File: config.mk
export PLATFORM = ihp-sg13g2
export DESIGN_NAME = multi_clk_divider_flat
export DESIGN_NICKNAME = d
export VERILOG_FILES = /design/src/rtl/multi_clk_divider_if.sv /design/src/rtl/multi_clk_divider.sv /design/src/flat_wrapper.sv
export SDC_FILE = /design/constraint.sdc
export NUM_CORES = 1
export LEC_CHECK = 0
export ABC_AREA = 1
export BUFFER_PORTS_ARGS = -buffer_cell sg13g2_buf_2
export CELL_PAD_IN_SITES_DETAIL_PLACEMENT = 1
export CELL_PAD_IN_SITES_GLOBAL_PLACEMENT = 2
export CORE_ASPECT_RATIO = 1.5
export CORE_MARGIN = 22
export CORE_UTILIZATION = 36
export DETAILED_ROUTE_END_ITERATION = 12
export PLACE_DENSITY = 0.87
export SLEW_MARGIN = 20
export SYNTH_ARGS = -nofsm -noshare
export SYNTH_HDL_FRONTEND = slang
export SYNTH_SLANG_ARGS = --single-unit
File: constraint.sdc
create_clock -name clk -period 2.9 [get_ports clk]
set_clock_uncertainty 0.05 [all_clocks]
set_input_delay 0.29 -clock clk [delete_from_list [all_inputs] [get_ports clk]]
set_output_delay 0.29 -clock clk [all_outputs]
set_load 0.02 [all_outputs]
File: src/rtl/multi_clk_divider_if.sv
// Configuration write port for multi_clk_divider: one strobe-qualified write
// per cycle, with a registered reject flag returned on the following cycle.
interface multi_clk_divider_if #(
    parameter int CNT_W = 16,
    parameter int CH_W  = 2
);
    // wr_en is a one-cycle strobe with no ready; the write is either taken on
    // that edge or rejected, and wr_err reports a reject one cycle later.
    logic             wr_en;
    logic [CH_W-1:0]  wr_ch;
    logic [CNT_W-1:0] wr_div;
    logic [CNT_W-1:0] wr_high;
    logic             wr_err;

    modport master (output wr_en, output wr_ch, output wr_div, output wr_high, input wr_err);
    modport slave  (input wr_en, input wr_ch, input wr_div, input wr_high, output wr_err);
endinterface

File: src/rtl/multi_clk_divider.sv
// Multi-channel programmable clock-enable divider with rise/fall ticks,
// shadowed glitch-free reconfiguration and a global phase sync.
module multi_clk_divider #(
    parameter int NUM_CH       = 4,
    parameter int CNT_W        = 16,
    parameter int CH_W         = 2,
    parameter int DEFAULT_DIV  = 24,
    parameter int DEFAULT_HIGH = 12
) (
    input  logic              clk,
    input  logic              reset,
    multi_clk_divider_if.slave cfg,
    input  logic [NUM_CH-1:0] ch_en,
    input  logic              sync,
    output logic [NUM_CH-1:0] div_out,
    output logic [NUM_CH-1:0] rise_tick,
    output logic [NUM_CH-1:0] fall_tick,
    output logic [NUM_CH-1:0] pend
);

    localparam logic [CNT_W-1:0] DIV_RST  = CNT_W'(DEFAULT_DIV);
    localparam logic [CNT_W-1:0] HIGH_RST = CNT_W'(DEFAULT_HIGH);
    localparam logic [CNT_W-1:0] CNT_RST  = DIV_RST - CNT_W'(1);

    logic [CNT_W-1:0] divA   [NUM_CH];
    logic [CNT_W-1:0] highA  [NUM_CH];
    logic [CNT_W-1:0] divS   [NUM_CH];
    logic [CNT_W-1:0] highS  [NUM_CH];
    logic [CNT_W-1:0] cnt    [NUM_CH];
    logic [CNT_W-1:0] divAN  [NUM_CH];
    logic [CNT_W-1:0] highAN [NUM_CH];
    logic [CNT_W-1:0] divSN  [NUM_CH];
    logic [CNT_W-1:0] highSN [NUM_CH];
    logic [CNT_W-1:0] cntN   [NUM_CH];
    logic [NUM_CH-1:0] wrap;
    logic [NUM_CH-1:0] wrHit;
    logic [NUM_CH-1:0] pendN;
    logic [NUM_CH-1:0] outN;
    logic              wrOk;

    always_comb begin
        wrOk = cfg.wr_en && (int'(cfg.wr_ch) < NUM_CH) &&
               (cfg.wr_div >= CNT_W'(2)) && (cfg.wr_high <= cfg.wr_div);
    end

    always_comb begin
        divAN  = divA;
        highAN = highA;
        divSN  = divS;
        highSN = highS;
        cntN   = cnt;
        pendN  = pend;
        outN   = '0;
        wrap   = '0;
        wrHit  = '0;
        for (int i = 0; i < NUM_CH; i++) begin
            wrHit[i] = wrOk && (int'(cfg.wr_ch) == i);
            wrap[i]  = sync || (cnt[i] == divA[i] - CNT_W'(1));
            // Shadow values move to active only at a period boundary or while idle,
            // so the waveform never sees a half-old, half-new period.
            if ((!ch_en[i] || wrap[i]) && pend[i]) begin
                divAN[i]  = divS[i];
                highAN[i] = highS[i];
                pendN[i]  = 1'b0;
            end
            if (!ch_en[i]) begin
                cntN[i] = divAN[i] - CNT_W'(1);
                outN[i] = 1'b0;
            end else if (wrap[i]) begin
                cntN[i] = '0;
                outN[i] = (highAN[i] != '0);
            end else begin
                cntN[i] = cnt[i] + CNT_W'(1);
                outN[i] = (cntN[i] < highA[i]);
            end
            // A write landing on the apply edge only arms the next boundary.
            if (wrHit[i]) begin
                divSN[i]  = cfg.wr_div;
                highSN[i] = cfg.wr_high;
                pendN[i]  = 1'b1;
            end
        end
    end

    always_ff @(posedge clk) begin
        if (reset) begin
            for (int i = 0; i < NUM_CH; i++) begin
                divA[i]  <= DIV_RST;
                highA[i] <= HIGH_RST;
                divS[i]  <= DIV_RST;
                highS[i] <= HIGH_RST;
                cnt[i]   <= CNT_RST;
            end
            div_out    <= '0;
            rise_tick  <= '0;
            fall_tick  <= '0;
            pend       <= '0;
            cfg.wr_err <= 1'b0;
        end else begin
            for (int i = 0; i < NUM_CH; i++) begin
                divA[i]  <= divAN[i];
                highA[i] <= highAN[i];
                divS[i]  <= divSN[i];
                highS[i] <= highSN[i];
                cnt[i]   <= cntN[i];
            end
            div_out    <= outN;
            rise_tick  <= outN & ~div_out;
            fall_tick  <= ~outN & div_out;
            pend       <= pendN;
            cfg.wr_err <= cfg.wr_en && !wrOk;
        end
    end

endmodule
File: src/flat_wrapper.sv
// flat-port wrapper written by rule: the top's interface ports become plain ports
module multi_clk_divider_flat 
#(
    parameter int NUM_CH       = 4,
    parameter int CNT_W        = 16,
    parameter int CH_W         = 2,
    parameter int DEFAULT_DIV  = 24,
    parameter int DEFAULT_HIGH = 12
)
  (clk, reset, ch_en, sync, div_out, rise_tick, fall_tick, pend, cfg_wr_en, cfg_wr_ch, cfg_wr_div, cfg_wr_high, cfg_wr_err);
  multi_clk_divider_if #(.CNT_W(CNT_W), .CH_W(CH_W)) cfg_i ();
  input  logic clk;
  input  logic reset;
  input  logic [NUM_CH-1:0] ch_en;
  input  logic sync;
  output logic [NUM_CH-1:0] div_out;
  output logic [NUM_CH-1:0] rise_tick;
  output logic [NUM_CH-1:0] fall_tick;
  output logic [NUM_CH-1:0] pend;
  input wire logic [$bits(cfg_i.wr_en)-1:0] cfg_wr_en;
  input wire logic [$bits(cfg_i.wr_ch)-1:0] cfg_wr_ch;
  input wire logic [$bits(cfg_i.wr_div)-1:0] cfg_wr_div;
  input wire logic [$bits(cfg_i.wr_high)-1:0] cfg_wr_high;
  output wire logic [$bits(cfg_i.wr_err)-1:0] cfg_wr_err;
  assign cfg_i.wr_en = cfg_wr_en;
  assign cfg_i.wr_ch = cfg_wr_ch;
  assign cfg_i.wr_div = cfg_wr_div;
  assign cfg_i.wr_high = cfg_wr_high;
  assign cfg_wr_err = cfg_i.wr_err;
  multi_clk_divider #(.NUM_CH(NUM_CH), .CNT_W(CNT_W), .CH_W(CH_W), .DEFAULT_DIV(DEFAULT_DIV), .DEFAULT_HIGH(DEFAULT_HIGH)) u_core (.clk(clk), .reset(reset), .cfg(cfg_i), .ch_en(ch_en), .sync(sync), .div_out(div_out), .rise_tick(rise_tick), .fall_tick(fall_tick), .pend(pend));
endmodule
# Yosys cells after proc, flatten, opt, wreduce, memory -nomap -nowiden
# Index checks and enable logic that the tools add are counted.
# word_totals
output_inout_bits,17
word_cells,122
inputBits,42
ff_bits,337
# classes
reduce_logical,33
n_lt_le_gt_ge,6
n_mux,32
bitwise,4
addsub,12
eq_ne,7
# op_table
op,n
$mux 16,16
$sub 16x1->16 const B,8
$add 16x1->16 const B,4
$eq 16x16->1,4
$lt 16x16->1,4
$reduce_bool 16->1,4
$ge 16x2->1 const B,1
$le 16x16->1,1
$mux 1,16
$logic_and 1x1->1,11
$and 4x4->4,2
$logic_or 1x1->1,8
$not 4->4,2
$reduce_bool 2->1,4
$logic_not 1->1,5
$eq 2x2->1 const B,2
$eq 2x1->1 const B,1
$logic_not 2->1,1

# Longest topological paths before layout
# Gate-level depths: netlist of the first run.
# depth
depth_word,11
mapped_depth,33

# Worst setup path before layout of the first run
# OpenSTA, ideal clock, no wires.
# synth_timing
path_type,reg2reg
startpoint,reg u_core.divA[16] (netlist bit)
endpoint,reg u_core.cnt[30] (netlist bit)
setup_time_ns,0.124
t_arrival_ns,2.885
period_less_slack_ns,3.059
path_slack_ns,-0.159
stages_incl_launch_ff,28
n_path_buf,7
cell_sequence,dfrbpq_1 -> buf_8 -> nor2_2 -> nand4_1 -> buf_4 -> nor2_2 -> nand4_1 -> nor2_2 -> nand3_1 -> buf_4 -> nor2_2 -> xnor2_1 -> xnor2_1 -> nand3_1 -> nand3_1 -> buf_8 -> nand2_2 -> buf_8 -> buf_4 -> o21ai_1 -> buf_1 -> nand4_1 -> nor3_2 -> nand4_1 -> nor3_2 -> nand2b_1 -> nand3_1 -> a21oi_2
# synth_via
elab_chain_cells,8
word_cells_on_any_way,9
cone_classes,add/sub: 2; eq/ne: 1; mux: 3; reduce/logical: 3
# synth_lines
item,line_no,text
"start, declared",multi_clk_divider.sv:25,logic [CNT_W-1:0] divA [NUM_CH];
"start signal, assigned by index",multi_clk_divider.sv:101,divA[i] <= divAN[i];
$sub 16x1->16,multi_clk_divider.sv:58,wrap[i] = sync || (cnt[i] == divA[i] - CNT_W'(1));
$eq 16x16->1,multi_clk_divider.sv:58,
$logic_or 1x1->1,multi_clk_divider.sv:58,
$logic_or 1x1->1,multi_clk_divider.sv:61,if ((!ch_en[i] || wrap[i]) && pend[i]) begin
$logic_and 1x1->1,multi_clk_divider.sv:61,
$mux 16,multi_clk_divider.sv:61,
$sub 16x1->16,multi_clk_divider.sv:67,cntN[i] = divAN[i] - CNT_W'(1);
$mux 16 *,multi_clk_divider.sv:66,if (!ch_en[i]) begin
"end signal, assigned by index",multi_clk_divider.sv:105,cnt[i] <= cntN[i];
"end, declared",multi_clk_divider.sv:29,logic [CNT_W-1:0] cnt [NUM_CH];
# Every way passes the cells marked *; elsewhere a longest branch is shown, timed or not.
# A chain may end at the register's enable or synchronous reset.

# Worst setup path in the final report of the first run
# layout_timing
startpoint,reg u_core.divA[49] (netlist bit)
endpoint,reg u_core.cnt[62] (netlist bit)
# The elaborated chain is that of the path after synthesis.

==> flow_summary_export.csv, run 1 <==
group,metric,value,unit
critical_path,crit_cells,29,
timing,min_period,3590,ps
final_layout,drive_above_1_share,0.126,
grt,grt_use_total,0.0955,
timing,setup-tns-final,-15670,ps
power_and_ir_drop,max-vdd-ir-drop,0.0162,V
timing,clock.fmax,279,MHz
timing,maxSlewHeadroom,0.885,
clock_tree,cts-root-buf,"buf_16",
final_layout,area_growth,29.3,%
drt,route.metal3.wl,32.4,mm
die,io_pins,59,
grt,grt_pass1_vias,19095,
drt,highest_layer,"Metal5",
logic_synthesis,synth_common_cells,"405 x nand2_1, 344 x inv_1, 337 x dfrbpq_1, 330 x o21ai_1, 274 x nor2_1",
timing,finalSetupViolCount,51,
critical_path,critPathMaxStageDelay,190,ps
grt,antenna_found_initial,0,
grt,grt_pass1_wl,139,mm
timing,hold_slack,156,ps
die,taps,0,
logic_synthesis,synth_area_leaders,"dfrbpq_1 48%, o21ai_1 8.6%, nand2_1 8.5%",
critical_path,reg2regPathDepth,29,
final_layout,finalInstanceArea,44800,sq um
critical_path,worstPathArrival,3690,ps
placed_design,dpl.hpwl,70.7,mm
placed_design,gp_congestion,0.498,
clock_tree,cts_buffers,52,
placed_design,placedCellCount,3188,
drt,vias,18547,
grt,grt_overflow,0,
drt,dr_wl_metal4,5.08,mm
run_status,violations,"setup timing",
logic_synthesis,syn-mean-instance-area,13.9,sq um
final_layout,antennaDiodeCount,0,
die,core-area,95600,sq um
critical_path,r2r-end,"u_core.cnt[62]$_SDFF_PP0_",
drt,wl_per_cell,27.2,um
critical_path,cp_top_family,"simple AND/OR/NAND/NOR gates",
drt,wl,91.6,mm
logic_synthesis,ys_ff_latch,337,
logic_synthesis,syn_area,34700,sq um
critical_path,critPathRequiredTime,3000,ps
job,max_cap_violations,0,
drt,drt-metal2-wl,54.1,mm
clock_tree,h-tree-depth,3,
drt,vias_per_cell,5.50,
timing,max_slew.worst_pin.slew,289,ps
worst_hold_path,hold_depth,2,
timing,fin_crit_sh,1.24,
drt,dr.pass1.iters,5,
clock_tree,clk_pin_slew,30,ps
timing,setup_ws,-691,ps
timing,finalHoldViolCount,0,
grt,grt_start_max_net_pins,9,
worst_hold_path,hold_start,"cfg_wr_en",
critical_path,regToRegStartpoint,"u_core.divA[49]$_SDFF_PP0_",
clock_tree,cts_max_path_buffers,3,
clock_tree,insertion_delay,290,ps
run_status,status,"finished with violations",
worst_hold_path,hp-class,"primary input to flop",
critical_path,path_common_cell,"buf_2",
die,start_util,0.363,
critical_path,path_class,"flop to flop",
clock_tree,cts.sinks,337,
timing,drv_slew,0,
final_layout,final_cells,3370,
logic_synthesis,synth_cell_types,33,
logic_synthesis,yosys.area.top_type,"dfrbpq_1",
drt,drtIter0Drc,1074,
critical_path,start_kind,"flop",
logic_synthesis,synth.most_common_cell,"nand2_1",
critical_path,slowest_stage,"nand3_1",
placed_design,place_area,39700,sq um
final_layout,nets,3407,
logic_synthesis,synth_top_area_frac,0.476,
logic_synthesis,synth_cells,2501,
die,die_area,126000,sq um
power_and_ir_drop,leakage,3050,nW
logic_synthesis,yosysWarnings,1,
clock_tree,cts_tree,"built",
logic_synthesis,ys_seq_area_frac,0.476,
timing,drv_fanout,0,
timing,rsz0062_at_grt,"true",
worst_hold_path,min_to,"u_core.cfg.wr_err$_SDFF_PP0_",
critical_path,crit_fanout,5,
drt,antenna_left,0,
critical_path,critPathBufInv,7,
critical_path,cp-end-kind,"flop",
die,std_cell_rows,100,
critical_path,reg2reg_slack,-690,ps
placed_design,io_buffers,58,
logic_synthesis,synth_ff_type,"dfrbpq_1",
drt,drc,0,
power_and_ir_drop,p_per_area,266,nW/um^2
die,die_w,297,um
die,die_height,424,um
## power by group
group	internal, W	switching [W]
registers	0.00643	0.0000689
logic	0.000363	0.000654
clock network	0.00291	0.00150
## how the worst max path moves through the flow
stage               slack (ps)                   endpoint                  startpoint
finish                    -690  u_core.cnt[62]$_SDFF_PP0_  u_core.divA[49]$_SDFF_PP0_
global route              -960  u_core.cnt[62]$_SDFF_PP0_  u_core.divA[49]$_SDFF_PP0_
global placement          -510  u_core.cnt[63]$_SDFF_PP0_  u_core.divA[48]$_SDFF_PP0_
floorplan                 -140  u_core.cnt[31]$_SDFF_PP0_  u_core.divA[16]$_SDFF_PP0_
CTS                       -560  u_core.cnt[15]$_SDFF_PP0_   u_core.divA[0]$_SDFF_PP0_
detailed placement        -610  u_core.cnt[63]$_SDFF_PP0_  u_core.divA[48]$_SDFF_PP0_
## cell usage in the layout, fill, tap and decap left out, types with 4 or more instances in the layout
cell type	instances
a21o_1	4
nor3_2	23
nor2_2	59
inv_1	327
nor2_1	227
xnor2_1	105
nand3_1	84
buf_2	126
nor4_1	5
buf_1	457
nand2b_1	36
buf_8	23
nand2_2	57
nor2b_2	7
buf_16	75
nand2_1	365
inv_2	15
tiehi	337
dfrbpq_2	7
nand4_1	37
a21oi_1	211
o21ai_1	330
dfrbpq_1	330
and3_1	7
a221oi_1	6
nor3_1	16
a22oi_1	27
xor2_1	15
buf_4	14
nor2b_1	10
nand3b_1	6
a21oi_2	10
## metal layers
layer	vias to the layer above	track usage
Metal1	9700	-
Metal2	8385	0.268
Metal3	460	0.120
Metal4	2	0.0120
Metal5	-	0
## worst reg2reg max path: cells and delay by family, from the launching register on
family | cells | stage delay (ps)
xor+xnor | 2 | 230
compound gates | 2 | 170
flops | 1 | 180
simple gates | 18 | 2070
buf+inv | 7 | 780
## area by class of cell
class                           count  area [sq um]
Fill cell                        7001         50800
Sequential cell                   337         16500
Multi-Input combinational cell   1655         15300
Timing Repair Buffer              637          5980
Clock buffer                       58          2630
Tie cell                          337          2450
Inverter                          345          1930
Clock inverter                      1          5.44
## logic make-up after synthesis
kind of cell | Yosys count | share of synthesized area
buffers and inverters | 508 | 0.0943
XOR/XNOR | 120 | 0.0503
other | 1 | 0.000209
flip-flops | 337 | 0.476
AND/OR/NAND/NOR | 947 | 0.222
AO/OA/AOI/OAI | 588 | 0.157
## state kept, by name, indices dropped and copies added (netlist names)
name and count:
u_core.highS 64, u_core.div_out 4, u_core.cnt 64, u_core.divA 64, u_core.divS 64, u_core.highA 64
u_core.cfg.wr_err 1, u_core.rise_tick 4, u_core.fall_tick 4, u_core.pend 4
## timing repair
action | in CTS | in global routing
hold buffers | 0 | 0
setup endpoints to repair | 55 | 104
pin swaps | 79 | 131
setup buffers | 207 | 77
resized for setup | 120 | 180
## metrics by stage
stage	total power (W)	setup WS (ps)	utilization
global placement	0.00742	-509	0.416
global route	0.0123	-956	0.469
CTS	0.0119	-561	0.461
floorplan	0.00709	-141	-
finish	0.0119	-691	0.469
detailed placement	0.00745	-607	0.416
Power figures use the tool's default switching activity.
==> run 2, diff against run 1 <==
--- a/config.mk
+++ b/config.mk
@@ -6,6 +6,7 @@
 export NUM_CORES = 1
 export LEC_CHECK = 0
 export ABC_AREA = 1
+export ABC_CLOCK_PERIOD_IN_PS = 2900
 export BUFFER_PORTS_ARGS = -buffer_cell sg13g2_buf_2
 export CELL_PAD_IN_SITES_DETAIL_PLACEMENT = 1
 export CELL_PAD_IN_SITES_GLOBAL_PLACEMENT = 2
==> constraint.sdc (replaced) <==
create_clock -name clk -period 2.9 [get_ports clk]
set_clock_uncertainty 0.05 [all_clocks]
set_input_delay 0.29 -clock clk [delete_from_list [all_inputs] [get_ports clk]]
set_output_delay 0.29 -clock clk [all_outputs]
set_load 0.01 [all_outputs]
==> run 2 against run 1 <==
The run still ends with setup timing unresolved. Die area unchanged. Largest cell class unchanged. Wire length shrank 1.9%. Setup slack better by 150 ps. Critical path type unchanged. Sequential power hardly changed. Combinational power barely moved. Flip-flop and latch count did not move. Register-to-register slack better by 150 ps. Utilization fell by 0.48 points. Critical path depth increased by 3.
==> flow_summary_export.csv, run 2 (synthesis results as in run 1) <==
group,metric,value,unit
drt,antenna_left,0,
power_and_ir_drop,p_per_area,269,nW/um^2
grt,grt_use_total,0.0915,
critical_path,r2r-end,"u_core.cnt[63]$_SDFF_PP0_",
die,core-area,95600,sq um
grt,grt_start_max_net_pins,9,
critical_path,cp-end-kind,"flop",
timing,max_slew.worst_pin.slew,294,ps
grt,grt_overflow,0,
drt,vias_per_cell,5.55,
clock_tree,h-tree-depth,3,
critical_path,crit_fanout,5,
drt,dr.pass1.iters,5,
critical_path,worstPathArrival,3550,ps
drt,drt-metal2-wl,52.7,mm
clock_tree,clk_pin_slew,30,ps
critical_path,path_class,"flop to flop",
timing,rsz0062_at_grt,"true",
worst_hold_path,hold_depth,2,
die,std_cell_rows,100,
timing,setup_ws,-541,ps
final_layout,fill_cells,6950,
clock_tree,insertion_delay,280,ps
timing,fin_crit_sh,1.19,
final_layout,antennaDiodeCount,0,
grt,grt_pass1_wl,134,mm
clock_tree,cts_max_path_buffers,3,
critical_path,start_kind,"flop",
die,die_height,424,um
placed_design,placedCellCount,3161,
critical_path,critPathBufInv,7,
power_and_ir_drop,fin_total_pwr,0.0119,W
clock_tree,cts_tree,"built",
drt,route.metal3.wl,32.5,mm
grt,grt_pass1_vias,18672,
final_layout,final_common_cell,"buf_1",
critical_path,slowest_stage,"nor3_2",
run_status,violations,"setup timing",
timing,setup-tns-final,-14480,ps
drt,wl,89.9,mm
timing,min_period,3440,ps
critical_path,cp_top_family,"simple AND/OR/NAND/NOR gates",
final_layout,nets,3378,
timing,maxSlewHeadroom,0.883,
placed_design,dpl.hpwl,69.1,mm
worst_hold_path,hold_start,"cfg_wr_en",
final_layout,finalInstanceArea,44400,sq um
die,die_w,297,um
clock_tree,cts-root-buf,"buf_16",
timing,clock.fmax,291,MHz
timing,drv_slew,0,
drt,wl_per_cell,26.9,um
clock_tree,cts_buffers,52,
grt,antenna_found_initial,1,
placed_design,gp_congestion,0.495,
critical_path,regToRegStartpoint,"u_core.divA[48]$_SDFF_PP0_",
die,start_util,0.363,
drt,drtIter0Drc,923,
critical_path,critPathRequiredTime,3010,ps
worst_hold_path,min_to,"u_core.cfg.wr_err$_SDFF_PP0_",
timing,finalSetupViolCount,47,
job,max_cap_violations,0,
final_layout,drive_above_1_share,0.117,
critical_path,path_common_cell,"nand3_1",
placed_design,io_buffers,58,
placed_design,place_area,39600,sq um
die,io_pins,59,
critical_path,critPathMaxStageDelay,190,ps
final_layout,final_cell_mix,"436 x buf_1, 370 x nand2_1, 337 x tiehi",
final_layout,final_cells,3341,
worst_hold_path,hp-class,"primary input to flop",
power_and_ir_drop,max-vdd-ir-drop,0.00842,V
critical_path,reg2regPathDepth,32,
timing,drv_fanout,0,
power_and_ir_drop,leakage,3080,nW
die,taps,0,
drt,vias,18546,
timing,finalHoldViolCount,0,
drt,drc,0,
clock_tree,cts.sinks,337,
final_layout,area_growth,28.0,%
run_status,status,"finished with violations",
critical_path,reg2reg_slack,-540,ps
drt,dr_wl_metal4,4.63,mm
die,die_area,126000,sq um
## run 2: stage by stage
stage	hold WS, ps	util	worst slack [ps]
floorplan	217	-	-138
global placement	213	0.414	-531
detailed placement	221	0.414	-714
CTS	101	0.456	-511
global route	94.1	0.464	-869
finish	156	0.464	-541
## run 2: cell type report
type                    instances  area, sq um  share of cell area
multi-input cells            1655        15200               0.343
repair buffers                608         5630               0.127
tie cells                     337         2450              0.0551
flip-flops and latches        337        16500               0.372
clock inverters                 1         5.44            0.000123
clock buffers                  58         2630              0.0593
inverters                     345         1920              0.0433
## run 2: worst max path at each step
stage | startpoint | endpoint | slack (ps) | cells past startpoint
4_1_cts | u_core.divA[48]$_SDFF_PP0_ | u_core.cnt[63]$_SDFF_PP0_ | -510 | 28
5_1_grt | u_core.divA[48]$_SDFF_PP0_ | u_core.cnt[62]$_SDFF_PP0_ | -870 | 29
3_3_place_gp | u_core.divA[48]$_SDFF_PP0_ | u_core.fall_tick[0]$_SDFF_PP0_ | -530 | 28
3_5_place_dp | u_core.divA[48]$_SDFF_PP0_ | u_core.fall_tick[0]$_SDFF_PP0_ | -710 | 26
6_report | u_core.divA[48]$_SDFF_PP0_ | u_core.cnt[63]$_SDFF_PP0_ | -540 | 32
2_1_floorplan | u_core.divA[16]$_SDFF_PP0_ | u_core.cnt[31]$_SDFF_PP0_ | -140 | 28
## run 2: report_power, final
group	switching, W	total, W	internal, W
combinational	0.000648	0.00101	0.000360
sequential	0.0000647	0.00650	0.00643
clock	0.00150	0.00441	0.00291
## run 2: worst reg2reg max path: cells and delay by family, from the launching register on
family	cells	stage delay (ps)
buffers and inverters	7	740
DFF	1	180
AOI/OAI and AO/OA	2	160
and+or+nand+nor	23	2200
## run 2: repair_timing
item,4_1_cts,5_1_grt
endpoints found under the setup margin,60,100
pin swaps,50,106
gates cloned,0,0
setup buffers,115,68
gates resized for setup,92,154
hold buffers,0,0
## run 2: metal layers
metal,vias up,global-route usage,part of all wire
Metal1,9631,-,-
Metal2,8396,0.255,0.59
Metal3,515,0.119,0.36
Metal4,4,0.00822,0.051
Metal5,-,0,0.00051
==> run 3, diff against run 2 <==
--- a/config.mk
+++ b/config.mk
@@ -15,6 +15,7 @@
 export CORE_UTILIZATION = 36
 export DETAILED_ROUTE_END_ITERATION = 12
 export PLACE_DENSITY = 0.87
+export SKIP_LAST_GASP = 1
 export SLEW_MARGIN = 20
 export SYNTH_ARGS = -nofsm -noshare
 export SYNTH_HDL_FRONTEND = slang
==> run 3 against run 2 <==
The flow still finishes with violations (setup timing). Hold slack gained 18 ps. Combinational power is essentially flat. First-iteration DRC count grew 1.4%. Highest routed layer unchanged. Critical endpoint unchanged. Power is essentially flat.
==> flow_summary_export.csv, run 3 (synthesis results as in run 1) <==
group,metric,value,unit
clock_tree,hold_buffers,0,
critical_path,slowest_stage,"nor3_2",
final_layout,nets,3378,
die,io_pins,59,
die,core-area,95600,sq um
clock_tree,cts_tree,"built",
critical_path,worstPathArrival,3530,ps
power_and_ir_drop,max-vdd-ir-drop,0.00894,V
critical_path,cp-end-kind,"flop",
critical_path,critPathRequiredTime,3010,ps
critical_path,critPathMaxStageDelay,190,ps
drt,dr.pass1.iters,5,
critical_path,regToRegStartpoint,"u_core.divA[48]$_SDFF_PP0_",
run_status,status,"finished with violations",
drt,antenna_left,0,
critical_path,crit_start,"u_core.divA[48]$_SDFF_PP0_",
worst_hold_path,hold_start,"cfg_wr_en",
grt,grt_use_total,0.0914,
timing,finalHoldViolCount,0,
grt,antenna_found_initial,1,
critical_path,crit_fanout,5,
worst_hold_path,hp-class,"primary input to flop",
grt,grt_pass1_vias,18658,
clock_tree,h-tree-depth,3,
clock_tree,insertion_delay,280,ps
power_and_ir_drop,p_per_area,269,nW/um^2
clock_tree,clk_pin_slew,30,ps
placed_design,place_area,39600,sq um
timing,min_period,3430,ps
timing,setup-tns-final,-14610,ps
power_and_ir_drop,leakage,3080,nW
job,max_cap_violations,0,
clock_tree,cts_max_path_buffers,3,
clock_tree,cts_buffers,52,
final_layout,antennaDiodeCount,0,
placed_design,io_buffers,58,
timing,rsz0062_at_grt,"true",
final_layout,final_cell_mix,"442 x buf_1, 374 x nand2_1, 337 x tiehi",
timing,finalSetupViolCount,49,
final_layout,final_common_cell,"buf_1",
power_and_ir_drop,fin_total_pwr,0.0119,W
run_status,violations,"setup timing",
die,std_cell_rows,100,
grt,grt_start_max_net_pins,9,
timing,maxSlewHeadroom,0.876,
clock_tree,cts.sinks,337,
final_layout,finalInstanceArea,44200,sq um
timing,drv_slew,0,
clock_tree,cts-root-buf,"buf_16",
placed_design,gp_congestion,0.495,
die,taps,0,
timing,max_slew.worst_pin.slew,312,ps
critical_path,path_class,"flop to flop",
timing,clock.fmax,292,MHz
drt,vias,18474,
die,start_util,0.363,
drt,drc,0,
timing,fin_crit_sh,1.18,
drt,drtIter0Drc,936,
die,die_w,297,um
timing,setup_ws,-529,ps
critical_path,start_kind,"flop",
placed_design,dpl.hpwl,69.1,mm
die,die_area,126000,sq um
final_layout,area_growth,27.6,%
final_layout,fill_cells,6961,
die,die_height,424,um
drt,wl_per_cell,26.9,um
grt,grt_pass1_wl,134,mm
final_layout,drive_above_1_share,0.112,
drt,vias_per_cell,5.53,
drt,wl,89.8,mm
timing,drv_fanout,0,
grt,grt_overflow,0,
-- run 3: changes by cell type in the layout (fill, tap and decap cells not counted), moves of 3 or more --
cell and change:
buf_1 +6, buf_16 -4, buf_2 -8, buf_8 +4, inv_1 +3, nand2_1 +4
nand2_2 -4, nor2_1 +4, nor2_2 -4
-- run 3: repair_timing --
action / 4_1_cts / 5_1_grt
resized for setup: 79 / 146
setup endpoints to repair: 60 / 101
setup buffers: 115 / 72
pin swaps: 48 / 108
-- run 3: cell type report --
| cell class | count | area (sq um) | area share |
|---|---|---|---|
| repair buffers | 608 | 5550 | 0.125 |
| clock buffers | 58 | 2630 | 0.0595 |
| clock inverters | 1 | 5.44 | 0.000123 |
| inverters | 345 | 1910 | 0.0432 |
| multi-input cells | 1655 | 15200 | 0.343 |
| tie cells | 337 | 2450 | 0.0553 |
| flip-flops and latches | 337 | 16500 | 0.373 |
-- run 3: final timing paths --
check | end | slack, ps | cells after the start
setup reg to reg | u_core.cnt[63]$_SDFF_PP0_ | -530 | 32
setup / recovery | u_core.cnt[63]$_SDFF_PP0_ | -530 | 32
hold / removal | u_core.cfg.wr_err$_SDFF_PP0_ | 170 | 2
hold reg to reg | u_core.rise_tick[1]$_SDFF_PP0_ | 220 | 1
-- run 3: metrics by stage --
step	hold WS (ps)	setup WS, ps	cells	util
after floorplan	217	-138	2837	-
after global placement	213	-531	3161	0.414
after detailed placement	221	-714	3161	0.414
after CTS	101	-511	3332	0.455
after global routing	94.2	-869	3341	0.463
final	173	-529	3341	0.463
-- run 3: per-layer routing --
layer / up-vias / routed length, um / GRT usage
Metal1: 9630 / - / -
Metal4: 7 / 4580 / 0.00842
Metal2: 8335 / 52700 / 0.255
Metal3: 502 / 32500 / 0.119
Metal5: - / 21 / 0
-- run 3: critical path, delay by kind of cell, from the launching register on --
kind	cells	cell delay (ps)
AND/OR/NAND/NOR	23	2160
AO/OA/AOI/OAI	2	160
buffers and inverters	7	740
flip-flops	1	180
-- run 3: report_power, final --
group | total (W) | switching [W] | internal [W]
clock | 0.00441 | 0.00150 | 0.00291
sequential | 0.00650 | 0.0000650 | 0.00643
combinational | 0.00101 | 0.000648 | 0.000357
total | 0.0119 | 0.00221 | 0.00969
